**src/rtl/car_sequencer_pkg.sv**
```systemverilog
// Shared constants and state encoding for the microcode address sequencer.
package car_sequencer_pkg;

    localparam int CAR_BITS  = 6;
    localparam int WAIT_MAX  = 15;
    localparam int WAIT_BITS = $clog2(WAIT_MAX + 1);

    // Well-known microsequence entry points.
    localparam logic [CAR_BITS-1:0] CAR_0    = 6'd0;
    localparam logic [CAR_BITS-1:0] CAR_INT0 = 6'd56;
    localparam logic [CAR_BITS-1:0] CAR_INT4 = 6'd60;
    localparam logic [CAR_BITS-1:0] CAR_ONE  = 6'd1;
    localparam logic [CAR_BITS-1:0] CAR_MAX  = 6'd63;

    // Wait counter constants. The stall that reaches WAIT_MAX consecutive
    // mem_wait cycles times out, so the last tolerated count is WAIT_MAX-1.
    localparam logic [WAIT_BITS-1:0] WAIT_ZERO = 4'd0;
    localparam logic [WAIT_BITS-1:0] WAIT_ONE  = 4'd1;
    localparam logic [WAIT_BITS-1:0] WAIT_LAST = WAIT_BITS'(WAIT_MAX - 1);

    typedef enum logic [1:0] {
        ST_RUN   = 2'd0,
        ST_STALL = 2'd1,
        ST_SLEEP = 2'd2
    } seq_state_e;

    // True when incrementing the CAR would wrap to zero.
    function automatic logic car_is_max(input logic [CAR_BITS-1:0] car);
        return (car == CAR_MAX);
    endfunction

endpackage

```
**src/rtl/car_next_sel.sv**
```systemverilog
// Combinational priority mux choosing the next microcode address while the
// sequencer is running (or is releasing a stall and re-executing a micro-op).
module car_next_sel
    import car_sequencer_pkg::*;
(
    input  logic                rst,
    input  logic                br,
    input  logic                intreq,
    input  logic                if_strobe,
    input  logic                cpuoff,
    input  logic                in_int,
    input  logic [CAR_BITS-1:0] car,
    input  logic [CAR_BITS-1:0] car_new,
    output logic [CAR_BITS-1:0] car_next,
    output logic                take_int,
    output logic                take_sleep,
    output logic                clr_int,
    output logic                wrap
);

    // Priority: reset, branch-back, interrupt entry, sleep entry, fetch, increment.
    always_comb begin
        car_next   = car + CAR_ONE;
        take_int   = 1'b0;
        take_sleep = 1'b0;
        clr_int    = 1'b0;
        wrap       = 1'b0;
        if (rst) begin
            car_next = CAR_INT4;
        end else if (br) begin
            // Br also consumes any IF raised in the same micro-op.
            car_next = CAR_0;
            clr_int  = 1'b1;
        end else if (if_strobe && intreq && !in_int) begin
            car_next = CAR_INT0;
            take_int = 1'b1;
        end else if (if_strobe && cpuoff) begin
            car_next   = CAR_0;
            take_sleep = 1'b1;
        end else if (if_strobe) begin
            car_next = car_new;
        end else begin
            car_next = car + CAR_ONE;
            wrap     = car_is_max(car);
        end
    end

endmodule

```
**src/rtl/car_sequencer.sv**
```systemverilog
// Stateful Control Address Register sequencer: run / memory stall / sleep,
// interrupt-acknowledge handshake and sticky fault flags.
module car_sequencer
    import car_sequencer_pkg::*;
(
    input  logic                clk,
    input  logic                rst,
    input  logic                INTREQ,
    input  logic                IF,
    input  logic                Br,
    input  logic                cpuoff,
    input  logic                mem_wait,
    input  logic [CAR_BITS-1:0] CARnew,
    output logic [CAR_BITS-1:0] CAR,
    output logic                int_ack,
    output logic                sleeping,
    output logic                useq_err,
    output logic                bus_err
);

    seq_state_e            state_q, state_d;
    logic [CAR_BITS-1:0]   car_q, car_d;
    logic [WAIT_BITS-1:0]  wait_cnt_q, wait_cnt_d;
    logic                  in_int_q, in_int_d;
    logic                  int_ack_q, int_ack_d;
    logic                  sleeping_q, sleeping_d;
    logic                  useq_err_q, useq_err_d;
    logic                  bus_err_q, bus_err_d;

    logic [CAR_BITS-1:0]   sel_car_s;
    logic                  sel_take_int_s;
    logic                  sel_take_sleep_s;
    logic                  sel_clr_int_s;
    logic                  sel_wrap_s;

    car_next_sel u_next_sel (
        .rst        (rst),
        .br         (Br),
        .intreq     (INTREQ),
        .if_strobe  (IF),
        .cpuoff     (cpuoff),
        .in_int     (in_int_q),
        .car        (car_q),
        .car_new    (CARnew),
        .car_next   (sel_car_s),
        .take_int   (sel_take_int_s),
        .take_sleep (sel_take_sleep_s),
        .clr_int    (sel_clr_int_s),
        .wrap       (sel_wrap_s)
    );

    // Next-state, next-CAR and flag computation for the three sequencer states.
    always_comb begin
        state_d    = state_q;
        car_d      = car_q;
        wait_cnt_d = wait_cnt_q;
        in_int_d   = in_int_q;
        int_ack_d  = 1'b0;
        sleeping_d = sleeping_q;
        useq_err_d = useq_err_q;
        bus_err_d  = bus_err_q;
        case (state_q)
            ST_RUN, ST_STALL: begin
                if (mem_wait) begin
                    // Memory not ready: hold the CAR so the micro-op repeats.
                    if (state_q == ST_RUN) begin
                        state_d    = ST_STALL;
                        wait_cnt_d = WAIT_ONE;
                    end else if (wait_cnt_q >= WAIT_LAST) begin
                        // Bus timeout: abandon the micro-op and refetch.
                        bus_err_d  = 1'b1;
                        car_d      = CAR_0;
                        state_d    = ST_RUN;
                        wait_cnt_d = WAIT_ZERO;
                    end else begin
                        wait_cnt_d = wait_cnt_q + WAIT_ONE;
                    end
                end else begin
                    // Memory ready: the current (possibly held) micro-op
                    // completes now, so its IF/Br drive the next address.
                    state_d    = ST_RUN;
                    wait_cnt_d = WAIT_ZERO;
                    car_d      = sel_car_s;
                    if (sel_clr_int_s) begin
                        in_int_d = 1'b0;
                    end else if (sel_take_int_s) begin
                        in_int_d  = 1'b1;
                        int_ack_d = 1'b1;
                    end else if (sel_take_sleep_s) begin
                        state_d    = ST_SLEEP;
                        sleeping_d = 1'b1;
                    end else begin
                        in_int_d = in_int_q;
                    end
                    if (sel_wrap_s) begin
                        useq_err_d = 1'b1;
                    end else begin
                        useq_err_d = useq_err_q;
                    end
                end
            end
            ST_SLEEP: begin
                // Fetch address parked; only interrupts or a debug wake leave.
                // An interrupt already in service cannot be acknowledged twice.
                car_d = CAR_0;
                if (INTREQ && !in_int_q) begin
                    car_d      = CAR_INT0;
                    int_ack_d  = 1'b1;
                    in_int_d   = 1'b1;
                    sleeping_d = 1'b0;
                    state_d    = ST_RUN;
                end else if (!cpuoff) begin
                    sleeping_d = 1'b0;
                    state_d    = ST_RUN;
                end else begin
                    sleeping_d = 1'b1;
                end
            end
            default: begin
                state_d    = ST_RUN;
                car_d      = CAR_0;
                wait_cnt_d = WAIT_ZERO;
                sleeping_d = 1'b0;
            end
        endcase
    end

    // State and output registers with synchronous reset to the reset-vector uSeq.
    always_ff @(posedge clk) begin
        if (rst) begin
            state_q    <= ST_RUN;
            car_q      <= CAR_INT4;
            wait_cnt_q <= WAIT_ZERO;
            in_int_q   <= 1'b0;
            int_ack_q  <= 1'b0;
            sleeping_q <= 1'b0;
            useq_err_q <= 1'b0;
            bus_err_q  <= 1'b0;
        end else begin
            state_q    <= state_d;
            car_q      <= car_d;
            wait_cnt_q <= wait_cnt_d;
            in_int_q   <= in_int_d;
            int_ack_q  <= int_ack_d;
            sleeping_q <= sleeping_d;
            useq_err_q <= useq_err_d;
            bus_err_q  <= bus_err_d;
        end
    end

    assign CAR      = car_q;
    assign int_ack  = int_ack_q;
    assign sleeping = sleeping_q;
    assign useq_err = useq_err_q;
    assign bus_err  = bus_err_q;

endmodule

```
**config.mk**
```make
export PLATFORM = asap7
export DESIGN_NAME = car_sequencer
export DESIGN_NICKNAME = d
export VERILOG_FILES = /design/src/rtl/car_sequencer_pkg.sv /design/src/rtl/car_next_sel.sv /design/src/rtl/car_sequencer.sv
export SDC_FILE = /design/constraint.sdc
export NUM_CORES = 1
export LEC_CHECK = 0
export BUFFER_PORTS_ARGS = -buffer_cell BUFx2_ASAP7_75t_R
export CAP_MARGIN = 10
export CORE_MARGIN = 0.5
export CORE_UTILIZATION = 59
export CORNER = BC
export CTS_CLUSTER_SIZE = 12
export DETAILED_ROUTE_END_ITERATION = 8
export PLACE_DENSITY = 0.91
export SETUP_SLACK_MARGIN = 30.0
export SLEW_MARGIN = 25
export SYNTH_ARGS = -nofsm -noshare
export SYNTH_HDL_FRONTEND = slang
export SYNTH_SLANG_ARGS = --single-unit
```
**constraint.sdc**
```tcl
# times in ps, capacitances in fF
create_clock -name clk -period 460 [get_ports clk]
set_clock_uncertainty 5 [all_clocks]
set_input_delay 23 -clock clk [delete_from_list [all_inputs] [get_ports clk]]
set_output_delay 23 -clock clk [all_outputs]
set_load 10 [all_outputs]
```
# Word level (Yosys, flattened, before mapping)
# Cells that the tools add are included.
# word_totals
regBits,17
input_bits,13
# classes
bitwise,2
n_eq_ne,13
mux,53
n_reduce_logical,14
n_addsub,2
n_lt_le_gt_ge,1
# op_table
op,n
$mux W6,8
$mux W1,28
$mux W2,8
$mux W4,3
$ne A3 B3 Y1 const B,4
$pmux W6 S2,1
$reduce_and A4 Y1,3
$ne A2 B2 Y1 const B,5
$pmux W4 S2,1
$add A6 B1 Y6 const B,1
$eq A6 B6 Y1 const B,1
$pmux W1 S2,3
$add A4 B1 Y4 const B,1
$ge A4 B4 Y1 const B,1
$logic_and A1 B1 Y1,4
$ne A4 B4 Y1 const B,1
$pmux W2 S2,1
$reduce_and A2 Y1,2
$reduce_and A3 Y1,1
$eq A2 B1 Y1 const B,1
$eq A2 B2 Y1 const B,1
$logic_not A2 Y1,1
$not A1 Y1,2
$reduce_bool A2 Y1,1
other kinds (2),2

# Depth between registers and ports, before layout
# Gate-level depths: netlist (run 1).
# depth
depth_word,10
ltp_mapped,5
mapped_depth_nobuf,4

# Modules after synthesis
# From an unflattened synthesis (run 1), not the netlist that was laid out.
# unflattened
cells_unflattened,125
hier_area_um2,15.528
# by_module_without_submodules
module,area_each_um2,seq_area_each_um2,instances,cells_each
car_sequencer,11.037,4.957,1,83
car_next_sel,4.491,0.000,1,42

# Worst setup path before layout (run 1)
# OpenSTA, ideal clock, no wires.
# synth_path
path_type,reg-to-reg
start,register wait_cnt_q[1]
end,"register car_q[5], in the netlist CAR[5]"
t_required_ps,445.8
synth_period_minus_slack_ps,161.6
arrival_ps,147.4
path_stages_with_launch,5
slack_ps,298.4
path_cell_list,DFFHQNx1 -> OR3x1 -> OA21x2 -> OR4x2 -> AO32x1
# synth_via
elab_chain_cells,3
# synth_lines
element,line,rtl
start: declaration,car_sequencer.sv:23,"logic [WAIT_BITS-1:0] wait_cnt_q, wait_cnt_d;"
start signal: assignment,car_sequencer.sv:142,wait_cnt_q <= wait_cnt_d;
$ge A4 B4 Y1,car_sequencer.sv:69,end else if (wait_cnt_q >= WAIT_LAST) begin
$ne A3 B3 Y1 (no source line),--,
$reduce_and A2 Y1 (no source line),--,
end signal: assignment,car_sequencer.sv:141,car_q <= car_d;
end: declaration,car_sequencer.sv:22,"logic [CAR_BITS-1:0] car_q, car_d;"
# Every way passes these cells.
# A chain may end at the register's enable or synchronous reset.

# Worst setup path after layout (run 1)
# layout_path
start,register state_q[1]
end,register wait_cnt_q[3]
# layout_via
elab_chain_cells,4
word_cells_on_any_way,7
cone_classes,eq/ne: 2; mux: 3; reduce/logical: 2
# layout_lines
element,line,rtl
start: declaration,car_sequencer.sv:21,"seq_state_e state_q, state_d;"
start signal: assignment,car_sequencer.sv:140,state_q <= state_d;
$logic_not A2 Y1,"car_sequencer.sv:62, car_sequencer.sv:66",
$mux W4,car_sequencer.sv:66,if (state_q == ST_RUN) begin
$mux W4,car_sequencer.sv:64,if (mem_wait) begin
$pmux W4 S2,car_sequencer.sv:62,case (state_q)
# Several ways; a longest one is shown, not always the timed one.

==> results of run 1 <==
-- worst reg2reg max path: stages (launching register included) --
cell	delay, ps
DFFHQNx1	66
INVx1	34
AO21x1	30
OR3x1	26
AOI221x1	12
-- cell usage after synthesis, drive strengths merged, types with 3 or more instances --
| library cell | instances | area, um^2 |
|---|---|---|
| AND2 | 6 | 0.525 |
| AND3 | 7 | 0.612 |
| AND4 | 7 | 0.744 |
| AO21 | 5 | 0.437 |
| AO32 | 3 | 0.350 |
| BUF | 5 | 0.583 |
| DFFHQN | 17 | 4.96 |
| INV | 18 | 0.787 |
| NAND2 | 7 | 0.612 |
| NOR2 | 3 | 0.262 |
| OA21 | 9 | 0.919 |
| OR3 | 11 | 1.01 |
| OR4 | 3 | 0.321 |
| OR5 | 4 | 0.467 |
-- cell families after synthesis --
kind of cell	share of synthesized area (%)
AO/OA/AOI/OAI	21.3
flip-flops	32.8
AND/OR/NAND/NOR	33.6
XOR/XNOR	3.28
buffers and inverters	9.06
-- per-stage QoR --
step / setup WS [ps] / cells
floorplan: 298 / 123
global placement: 281 / 176
finish: 277 / 182
detailed placement: 277 / 176
global route: 271 / 182
CTS: 279 / 182
-- routing by layer --
metal,part of all wire (%),GRT usage (%)
M2,40,24.8
M3,48,18.3
M4,9.7,3.11
M5,2.2,2.96
M6,0,0
M7,0,0
-- final cells by class --
cell class | count | area [um^2] | area share (%)
clock buffer | 4 | 0.452 | 2.54
inverter | 18 | 0.787 | 4.43
multi-input combinational | 83 | 8.79 | 49.4
sequential | 17 | 4.96 | 27.9
tap | 36 | 1.05 | 5.90
timing repair buffer | 24 | 1.75 | 9.84
-- worst paths after layout --
check | startpoint | end | slack (ps) | depth (start not counted)
hold / removal | rst | in_int_q$_SDFFE_PP0P_ | 4 | 2
setup / recovery | state_q[1]$_SDFFE_PP0P_ | wait_cnt_q[3]$_SDFFE_PP0N_ | 277 | 4
setup reg to reg | state_q[1]$_SDFFE_PP0P_ | wait_cnt_q[3]$_SDFFE_PP0N_ | 277 | 4
hold reg to reg | wait_cnt_q[0]$_SDFFE_PP0N_ | wait_cnt_q[0]$_SDFFE_PP0N_ | 36 | 1
-- state kept, by name, indices dropped and copies added, names as in the netlist --
name / flops
in_int_q: 1
sleeping: 1
bus_err: 1
int_ack: 1
useq_err: 1
wait_cnt_q: 4
state_q: 2
CAR: 6
-- report_power, final --
part / internal, mW / switching, mW
logic: 0.0124 / 0.0167
registers: 0.0578 / 0.00330
clock network: 0.0235 / 0.0186
-- timing repair --
item / 4_1_cts / 5_1_grt
gates resized for setup: 0 / 0
hold buffers: 2 / 0
endpoints found under the hold margin: 2 / 0
endpoints found under the setup margin: 0 / 0
==> flow_metrics.env, run 1 <==
export IMPL_status="completed"
export IMPL_cts_sinks=17
export IMPL_wl_m2_um=106
export IMPL_slew_violations=0
export IMPL_synthFlopType="DFFHQNx1"
export IMPL_worst_path_max_delay_cell="DFFHQNx1"
export IMPL_synth_cells=123
export IMPL_power_total_mw=0.132
export IMPL_syn_to_final_growth_pct=17.7
export IMPL_end_kind="flip-flop"
export IMPL_yosysUniqueCellTypes=33
export IMPL_critPathLaunchType="flip-flop"
export IMPL_wire_per_inst_um=1.47
export IMPL_overflow=0
export IMPL_grt_max_degree=17
export IMPL_portBuffers=22
export IMPL_setup_tns_final_ps=0
export IMPL_wirelength_um=267
export IMPL_yosysWarnings=1
export IMPL_fill_cells=131
export IMPL_drc_errors=0
export IMPL_cts_root_buffer="BUFx2"
export IMPL_cts_setup_buffers=0
export IMPL_layout_common_cells="BUFx2, INVx1, DFFHQNx1"
export IMPL_ys_seq_elements=17
export IMPL_drtPass1Iterations=2
export IMPL_drv_cap=0
export IMPL_fin_hold_ws_ps=4.36
export IMPL_required_ps=478
export IMPL_p_leak_nw=10.6
export IMPL_num_vias=1233
export IMPL_drt_iter0_markers=27
export IMPL_hold_violations=0
export IMPL_arrival_ps=201
export IMPL_coreArea_um2=24.4
export IMPL_setup_viol=0
export IMPL_fp_dieArea_um2=36.7
export IMPL_async_reset_ff_share_pct=0
export IMPL_layout_nets=160
export IMPL_syn_area_um2=15.1
export IMPL_rsz0062_at_grt="no"
export IMPL_syn_nets=136
export IMPL_grt_total_usage_pct=9.96
export IMPL_numCtsBuffers=3
export IMPL_max_freq_ghz=5.48
export IMPL_fin_util_pct=72.9
export IMPL_period_share_pct=39.7
export IMPL_io_pins=23
export IMPL_cts_buffer_depth=2
export IMPL_final_cell_area_um2=17.8
export IMPL_maxSlewHeadroom_pct=79.7
export IMPL_vias_per_cell=6.77
export IMPL_cts_tree="done"
export IMPL_cp_max_fo=12
export IMPL_path_clk_slew_ps=24
export IMPL_max_vdd_ir_drop_v=0.00339
export IMPL_crit_chain="INVx1 > AO21x1 > OR3x1 > AOI221x1"
export IMPL_fp_row_count=18
export IMPL_avgSynthCellArea_um2=0.123
export IMPL_start_util_pct=61.9
export IMPL_wl_m4_um=26
export IMPL_die_y_um=6.06
export IMPL_n_antenna_cell=0
export IMPL_drive_gt1_share_pct=36.3
export IMPL_hp_class="input pin to flip-flop"
export IMPL_worst_setup_path_type="flip-flop to flip-flop"
export IMPL_crit_family="flip-flops"
export IMPL_crit_buf_inv=1
export IMPL_grt_pass1_vias=1149
export IMPL_ant_nets=0
export IMPL_power_density_mw_per_mm2=7440
export IMPL_period_needed_ps=183
export IMPL_placed_cell_area_um2=17.2
export IMPL_worstMarginPinSlew_ps=65.1
export IMPL_grt_pass1_wl_um=469
export IMPL_route_m3_wl_um=128
export IMPL_final_common_cell="BUFx2"
export IMPL_dp_hpwl_um=202
export IMPL_seq_area_frac_synth_pct=32.8
export IMPL_cpPeakStageDelay_ps=66
export IMPL_clk_insertion_delay_late_ps=33
export IMPL_htreeDepth=1
export IMPL_die_w_um=6.06
export IMPL_place_congestion=0.523
No activity file was read; power rests on OpenSTA's default activity.
==> run 2: changes to the inputs <==
--- a/config.mk
+++ b/config.mk
@@ -8,11 +8,11 @@
 export BUFFER_PORTS_ARGS = -buffer_cell BUFx2_ASAP7_75t_R
 export CAP_MARGIN = 10
 export CORE_MARGIN = 0.5
-export CORE_UTILIZATION = 59
+export CORE_UTILIZATION = 55
 export CORNER = BC
 export CTS_CLUSTER_SIZE = 12
 export DETAILED_ROUTE_END_ITERATION = 8
-export PLACE_DENSITY = 0.91
+export PLACE_DENSITY = 0.86
 export SETUP_SLACK_MARGIN = 30.0
 export SLEW_MARGIN = 25
 export SYNTH_ARGS = -nofsm -noshare
==> constraint.sdc (replaced) <==
# times in ps, capacitances in fF
create_clock -name clk -period 182 [get_ports clk]
set_clock_uncertainty 5 [all_clocks]
set_input_delay 9.1 -clock clk [delete_from_list [all_inputs] [get_ports clk]]
set_output_delay 9.1 -clock clk [all_outputs]
set_load 10 [all_outputs]
==> run 2 against run 1 <==
  * Largest power group unchanged
  * Combinational power grew to 2.9 times the previous value
  * Largest cell class unchanged
  * Maximum frequency grew 18%
  * Flip-flop and latch count is the same
==> flow_metrics.env, run 2 (synthesis gave the netlist of run 1 again) <==
export IMPL_status="completed"
export IMPL_ant_nets=0
export IMPL_path_clk_slew_ps=23
export IMPL_coreArea_um2=26.6
export IMPL_end_kind="flip-flop"
export IMPL_cp_max_fo=6
export IMPL_portBuffers=22
export IMPL_r2r_worst_path_cells=4
export IMPL_cts_sinks=17
export IMPL_slew_violations=0
export IMPL_p_leak_nw=12.3
export IMPL_worst_setup_path_type="flip-flop to flip-flop"
export IMPL_start_util_pct=56.9
export IMPL_grt_pass1_vias=1226
export IMPL_layout_common_cells="BUFx2, INVx1, DFFHQNx1"
export IMPL_multiInputGateArea_um2=8.91
export IMPL_largest_reg_flops=6
export IMPL_regArea_um2=5.00
export IMPL_syn_to_final_growth_pct=26.9
export IMPL_wirelength_um=323
export IMPL_critPathLaunchType="flip-flop"
export IMPL_grt_pass1_wl_um=510
export IMPL_drv_cap=0
export IMPL_max_freq_ghz=6.44
export IMPL_place_congestion=0.497
export IMPL_num_vias=1301
export IMPL_pre_cts_ws_ps=20.4
export IMPL_power_density_mw_per_mm2=16400
export IMPL_vias_per_cell=6.54
export IMPL_grt_max_degree=17
export IMPL_setup_slack_ps=26.7
export IMPL_maxSlewHeadroom_pct=85.9
export IMPL_fill_cells=143
export IMPL_dp_hpwl_um=220
export IMPL_period_needed_ps=155
export IMPL_grt_total_usage_pct=11.0
export IMPL_layout_nets=175
export IMPL_wire_per_inst_um=1.62
export IMPL_rsz0062_at_grt="yes"
export IMPL_cts_buffer_depth=2
export IMPL_required_ps=211
export IMPL_worstMarginPinSlew_ps=45.3
export IMPL_max_vdd_ir_drop_v=0.00679
export IMPL_clk_insertion_delay_late_ps=33
export IMPL_cts_root_buffer="BUFx2"
export IMPL_fin_util_pct=72.1
export IMPL_arrival_ps=184
export IMPL_overflow=0
export IMPL_n_antenna_cell=0
export IMPL_fin_hold_ws_ps=3.18
export IMPL_hold_depth=4
export IMPL_io_pins=23
export IMPL_power_total_mw=0.314
export IMPL_fp_row_count=19
export IMPL_placed_cell_area_um2=17.7
export IMPL_htreeDepth=1
export IMPL_hp_class="input pin to flip-flop"
export IMPL_final_common_cell="BUFx2"
export IMPL_period_share_pct=85.3
export IMPL_reg2reg_slack_ps=27
export IMPL_fp_dieArea_um2=39.0
export IMPL_final_cell_area_um2=19.2
export IMPL_die_w_um=6.24
export IMPL_setup_tns_final_ps=0
export IMPL_drive_gt1_share_pct=46.0
export IMPL_drtPass1Iterations=3
export IMPL_instances_no_fill=199
export IMPL_numCtsBuffers=3
export IMPL_hold_violations=0
export IMPL_cts_tree="done"
export IMPL_placed_cells=183
export IMPL_die_y_um=6.24
export IMPL_drc_errors=0
export IMPL_drt_iter0_markers=28
export IMPL_setup_viol=0
[run 2: cell types whose count changed in the layout (fill, tap and decap cells not counted), sizes merged]
cell  previous run  this run
BUF             28        43
[run 2: layout make-up]
type / instances / area share (%)
multi-input combinational: 83 / 46.4
sequential: 17 / 26.1
clock buffer: 4 / 1.52
inverter: 18 / 4.26
timing repair buffer: 39 / 16.0
tap: 38 / 5.78
[run 2: critical path, cell delays in order (launching register included)]
cell and delay (ps):
DFFHQNx2 55, AND3x4 27, AND4x2 15, OR4x2 31
AO32x1 22
[run 2: final timing paths]
kind	start	endpoint
max	in_int_q$_SDFFE_PP0P_	CAR[5]$_SDFFE_PP1P_
min	mem_wait	CAR[2]$_SDFFE_PP1P_
max reg2reg	in_int_q$_SDFFE_PP0P_	CAR[5]$_SDFFE_PP1P_
min reg2reg	wait_cnt_q[0]$_SDFFE_PP0N_	wait_cnt_q[0]$_SDFFE_PP0N_
[run 2: repair_timing]
action,in CTS,in global routing
endpoints found under the hold margin,7,1
pin swaps,1,4
setup endpoints to repair,4,8
setup buffers,1,3
resized for setup,2,6
hold buffers,7,1
[run 2: power by group]
group | switching, mW | internal (mW)
clock network | 0.0462 | 0.0294
logic | 0.0472 | 0.0381
registers | 0.00644 | 0.146
[run 2: layer usage]
layer	GRT usage (%)	vias to the layer above	wire length [um]
M1	-	519	-
M2	25.6	681	120
M3	22.4	83	164
M4	2.09	18	27
M5	3.82	0	11
M6	0	0	0
M7	0	-	0
==> run 3: changes to the inputs <==
--- a/config.mk
+++ b/config.mk
@@ -7,7 +7,6 @@
 export LEC_CHECK = 0
 export BUFFER_PORTS_ARGS = -buffer_cell BUFx2_ASAP7_75t_R
 export CAP_MARGIN = 10
-export CORE_MARGIN = 0.5
 export CORE_UTILIZATION = 55
 export CORNER = BC
 export CTS_CLUSTER_SIZE = 12
==> run 3 against run 2 <==
  * Clock power increased by 44%
  * Critical path depth unchanged
  * Utilization increased by 0.33 points
  * Non-clock buffer count decreased by 1
  * Count of clock-buffer cells in the layout unchanged
  * Power increased by 10%
  * Combinational power decreased by 0.7%
  * Sequential power about the same
  * Sequential share of layout area about the same
  * Maximum frequency increased by 0.60%
  * Routed wire length increased by 5.9%
  * Hold slack got worse by 0.58 ps
  * Critical endpoint unchanged
  * Largest cell class unchanged
==> flow_metrics.env, run 3 (synthesis gave the netlist of run 1 again) <==
export IMPL_cp_max_fo=3
export IMPL_hold_violations=0
export IMPL_drv_cap=0
export IMPL_cts_buffer_depth=2
export IMPL_status="completed"
export IMPL_portBuffers=22
export IMPL_grt_total_usage_pct=8.18
export IMPL_fp_row_count=19
export IMPL_max_vdd_ir_drop_v=0.00751
export IMPL_placed_cell_area_um2=17.7
export IMPL_num_vias=1340
export IMPL_worstMarginPinSlew_ps=44.8
export IMPL_final_cell_area_um2=19.3
export IMPL_crit_chain="OR3x1 > OA21x2 > OR4x2 > AO32x1"
export IMPL_setup_tns_final_ps=0
export IMPL_die_y_um=7.24
export IMPL_layout_nets=174
export IMPL_layout_common_cells="BUFx2, INVx1, DFFHQNx1"
export IMPL_grt_pass1_wl_um=540
export IMPL_rsz0062_at_grt="yes"
export IMPL_grt_max_degree=17
export IMPL_final_common_cell="BUFx2"
export IMPL_io_pins=23
export IMPL_required_ps=213
export IMPL_period_share_pct=84.8
export IMPL_start_util_pct=56.9
export IMPL_drive_gt1_share_pct=46.3
export IMPL_n_antenna_cell=0
export IMPL_end_kind="flip-flop"
export IMPL_drtPass1Iterations=2
export IMPL_p_leak_nw=12.5
export IMPL_drc_errors=0
export IMPL_reg2reg_slack_ps=28
export IMPL_fill_cells=125
export IMPL_numCtsBuffers=3
export IMPL_worst_path_max_delay_cell="DFFHQNx1"
export IMPL_ant_nets=0
export IMPL_maxSlewHeadroom_pct=86.0
export IMPL_crit_buf_inv=0
export IMPL_dp_hpwl_um=231
export IMPL_place_congestion=0.504
export IMPL_syn_to_final_growth_pct=27.5
export IMPL_worst_setup_path_type="flip-flop to flip-flop"
export IMPL_path_clk_slew_ps=25
export IMPL_wire_per_inst_um=1.73
export IMPL_die_w_um=7.24
export IMPL_fin_util_pct=72.5
export IMPL_power_density_mw_per_mm2=18000
export IMPL_critPathLaunchType="flip-flop"
export IMPL_overflow=0
export IMPL_vias_per_cell=6.77
export IMPL_grt_pass1_vias=1227
export IMPL_max_freq_ghz=6.48
export IMPL_coreArea_um2=26.6
export IMPL_cts_tree="done"
export IMPL_hp_class="input pin to flip-flop"
export IMPL_cpPeakStageDelay_ps=48
export IMPL_htreeDepth=1
export IMPL_period_needed_ps=154
export IMPL_largest_reg_flops=6
export IMPL_arrival_ps=186
export IMPL_cts_sinks=17
export IMPL_clk_insertion_delay_late_ps=34
export IMPL_crit_family="simple AND/OR/NAND/NOR gates"
export IMPL_power_total_mw=0.346
export IMPL_drt_iter0_markers=35
export IMPL_slew_violations=0
export IMPL_cts_root_buffer="BUFx2"
export IMPL_wirelength_um=342
export IMPL_setup_viol=0
export IMPL_fp_dieArea_um2=52.5
## run 3: cell types whose count changed in the layout (fill, tap and decap cells not counted), sizes merged
cell  change
BUF       -1
## run 3: final cells by class
class                      instances  area [um^2]  share of cell area, %
tap                               38         1.11                   5.75
sequential                        17         5.02                   26.0
timing repair buffer              38         3.02                   15.7
inverter                          18        0.816                   4.24
multi-input combinational         83         8.86                   46.0
clock buffer                       4        0.452                   2.34
## run 3: final timing paths
path | end | from | cells past startpoint
setup / recovery | CAR[5]$_SDFFE_PP1P_ | wait_cnt_q[3]$_SDFFE_PP0N_ | 4
hold reg to reg | wait_cnt_q[0]$_SDFFE_PP0N_ | wait_cnt_q[0]$_SDFFE_PP0N_ | 1
hold / removal | in_int_q$_SDFFE_PP0P_ | rst | 3
setup reg to reg | CAR[5]$_SDFFE_PP1P_ | wait_cnt_q[3]$_SDFFE_PP0N_ | 4
## run 3: power breakdown
part | leakage (nW) | internal, mW | switching [mW] | total [mW]
Combinational | 9.32 | 0.0377 | 0.0470 | 0.0847
Clock | 0.359 | 0.0594 | 0.0492 | 0.109
Sequential | 2.86 | 0.147 | 0.00648 | 0.153
## run 3: layer usage
metal  vias up  GRT usage (%)  routed length [um]
M1         517              -                   -
M2         677           18.2                 111
M3         128           15.6                 165
M4          18           2.84                  47
M5           0           3.57                  17
M6           0              0                   0
M7           -              0                   0
## run 3: tightest hold or removal path, stage by stage
cell      delay [ps]
BUFx2             10
BUFx2             23
AOI211x1          10
## run 3: per-stage QoR
| stage | hold slack [ps] | setup slack (ps) | std cells |
|---|---|---|---|
| floorplan | 3.65 | 22.4 | 123 |
| finish | 2.61 | 27.6 | 198 |
| CTS | 1.30 | 28.2 | 195 |
| global route | 1.58 | 25.6 | 198 |
| detailed placement | 22.4 | 18.8 | 183 |
| global placement | 22.1 | 22.5 | 183 |
## run 3: repair_timing
item	4_1_cts	5_1_grt
pin swaps	0	3
gates resized for setup	2	8
hold buffers	7	0
setup buffers	1	3
hold endpoints to repair	7	0
endpoints found under the setup margin	4	8
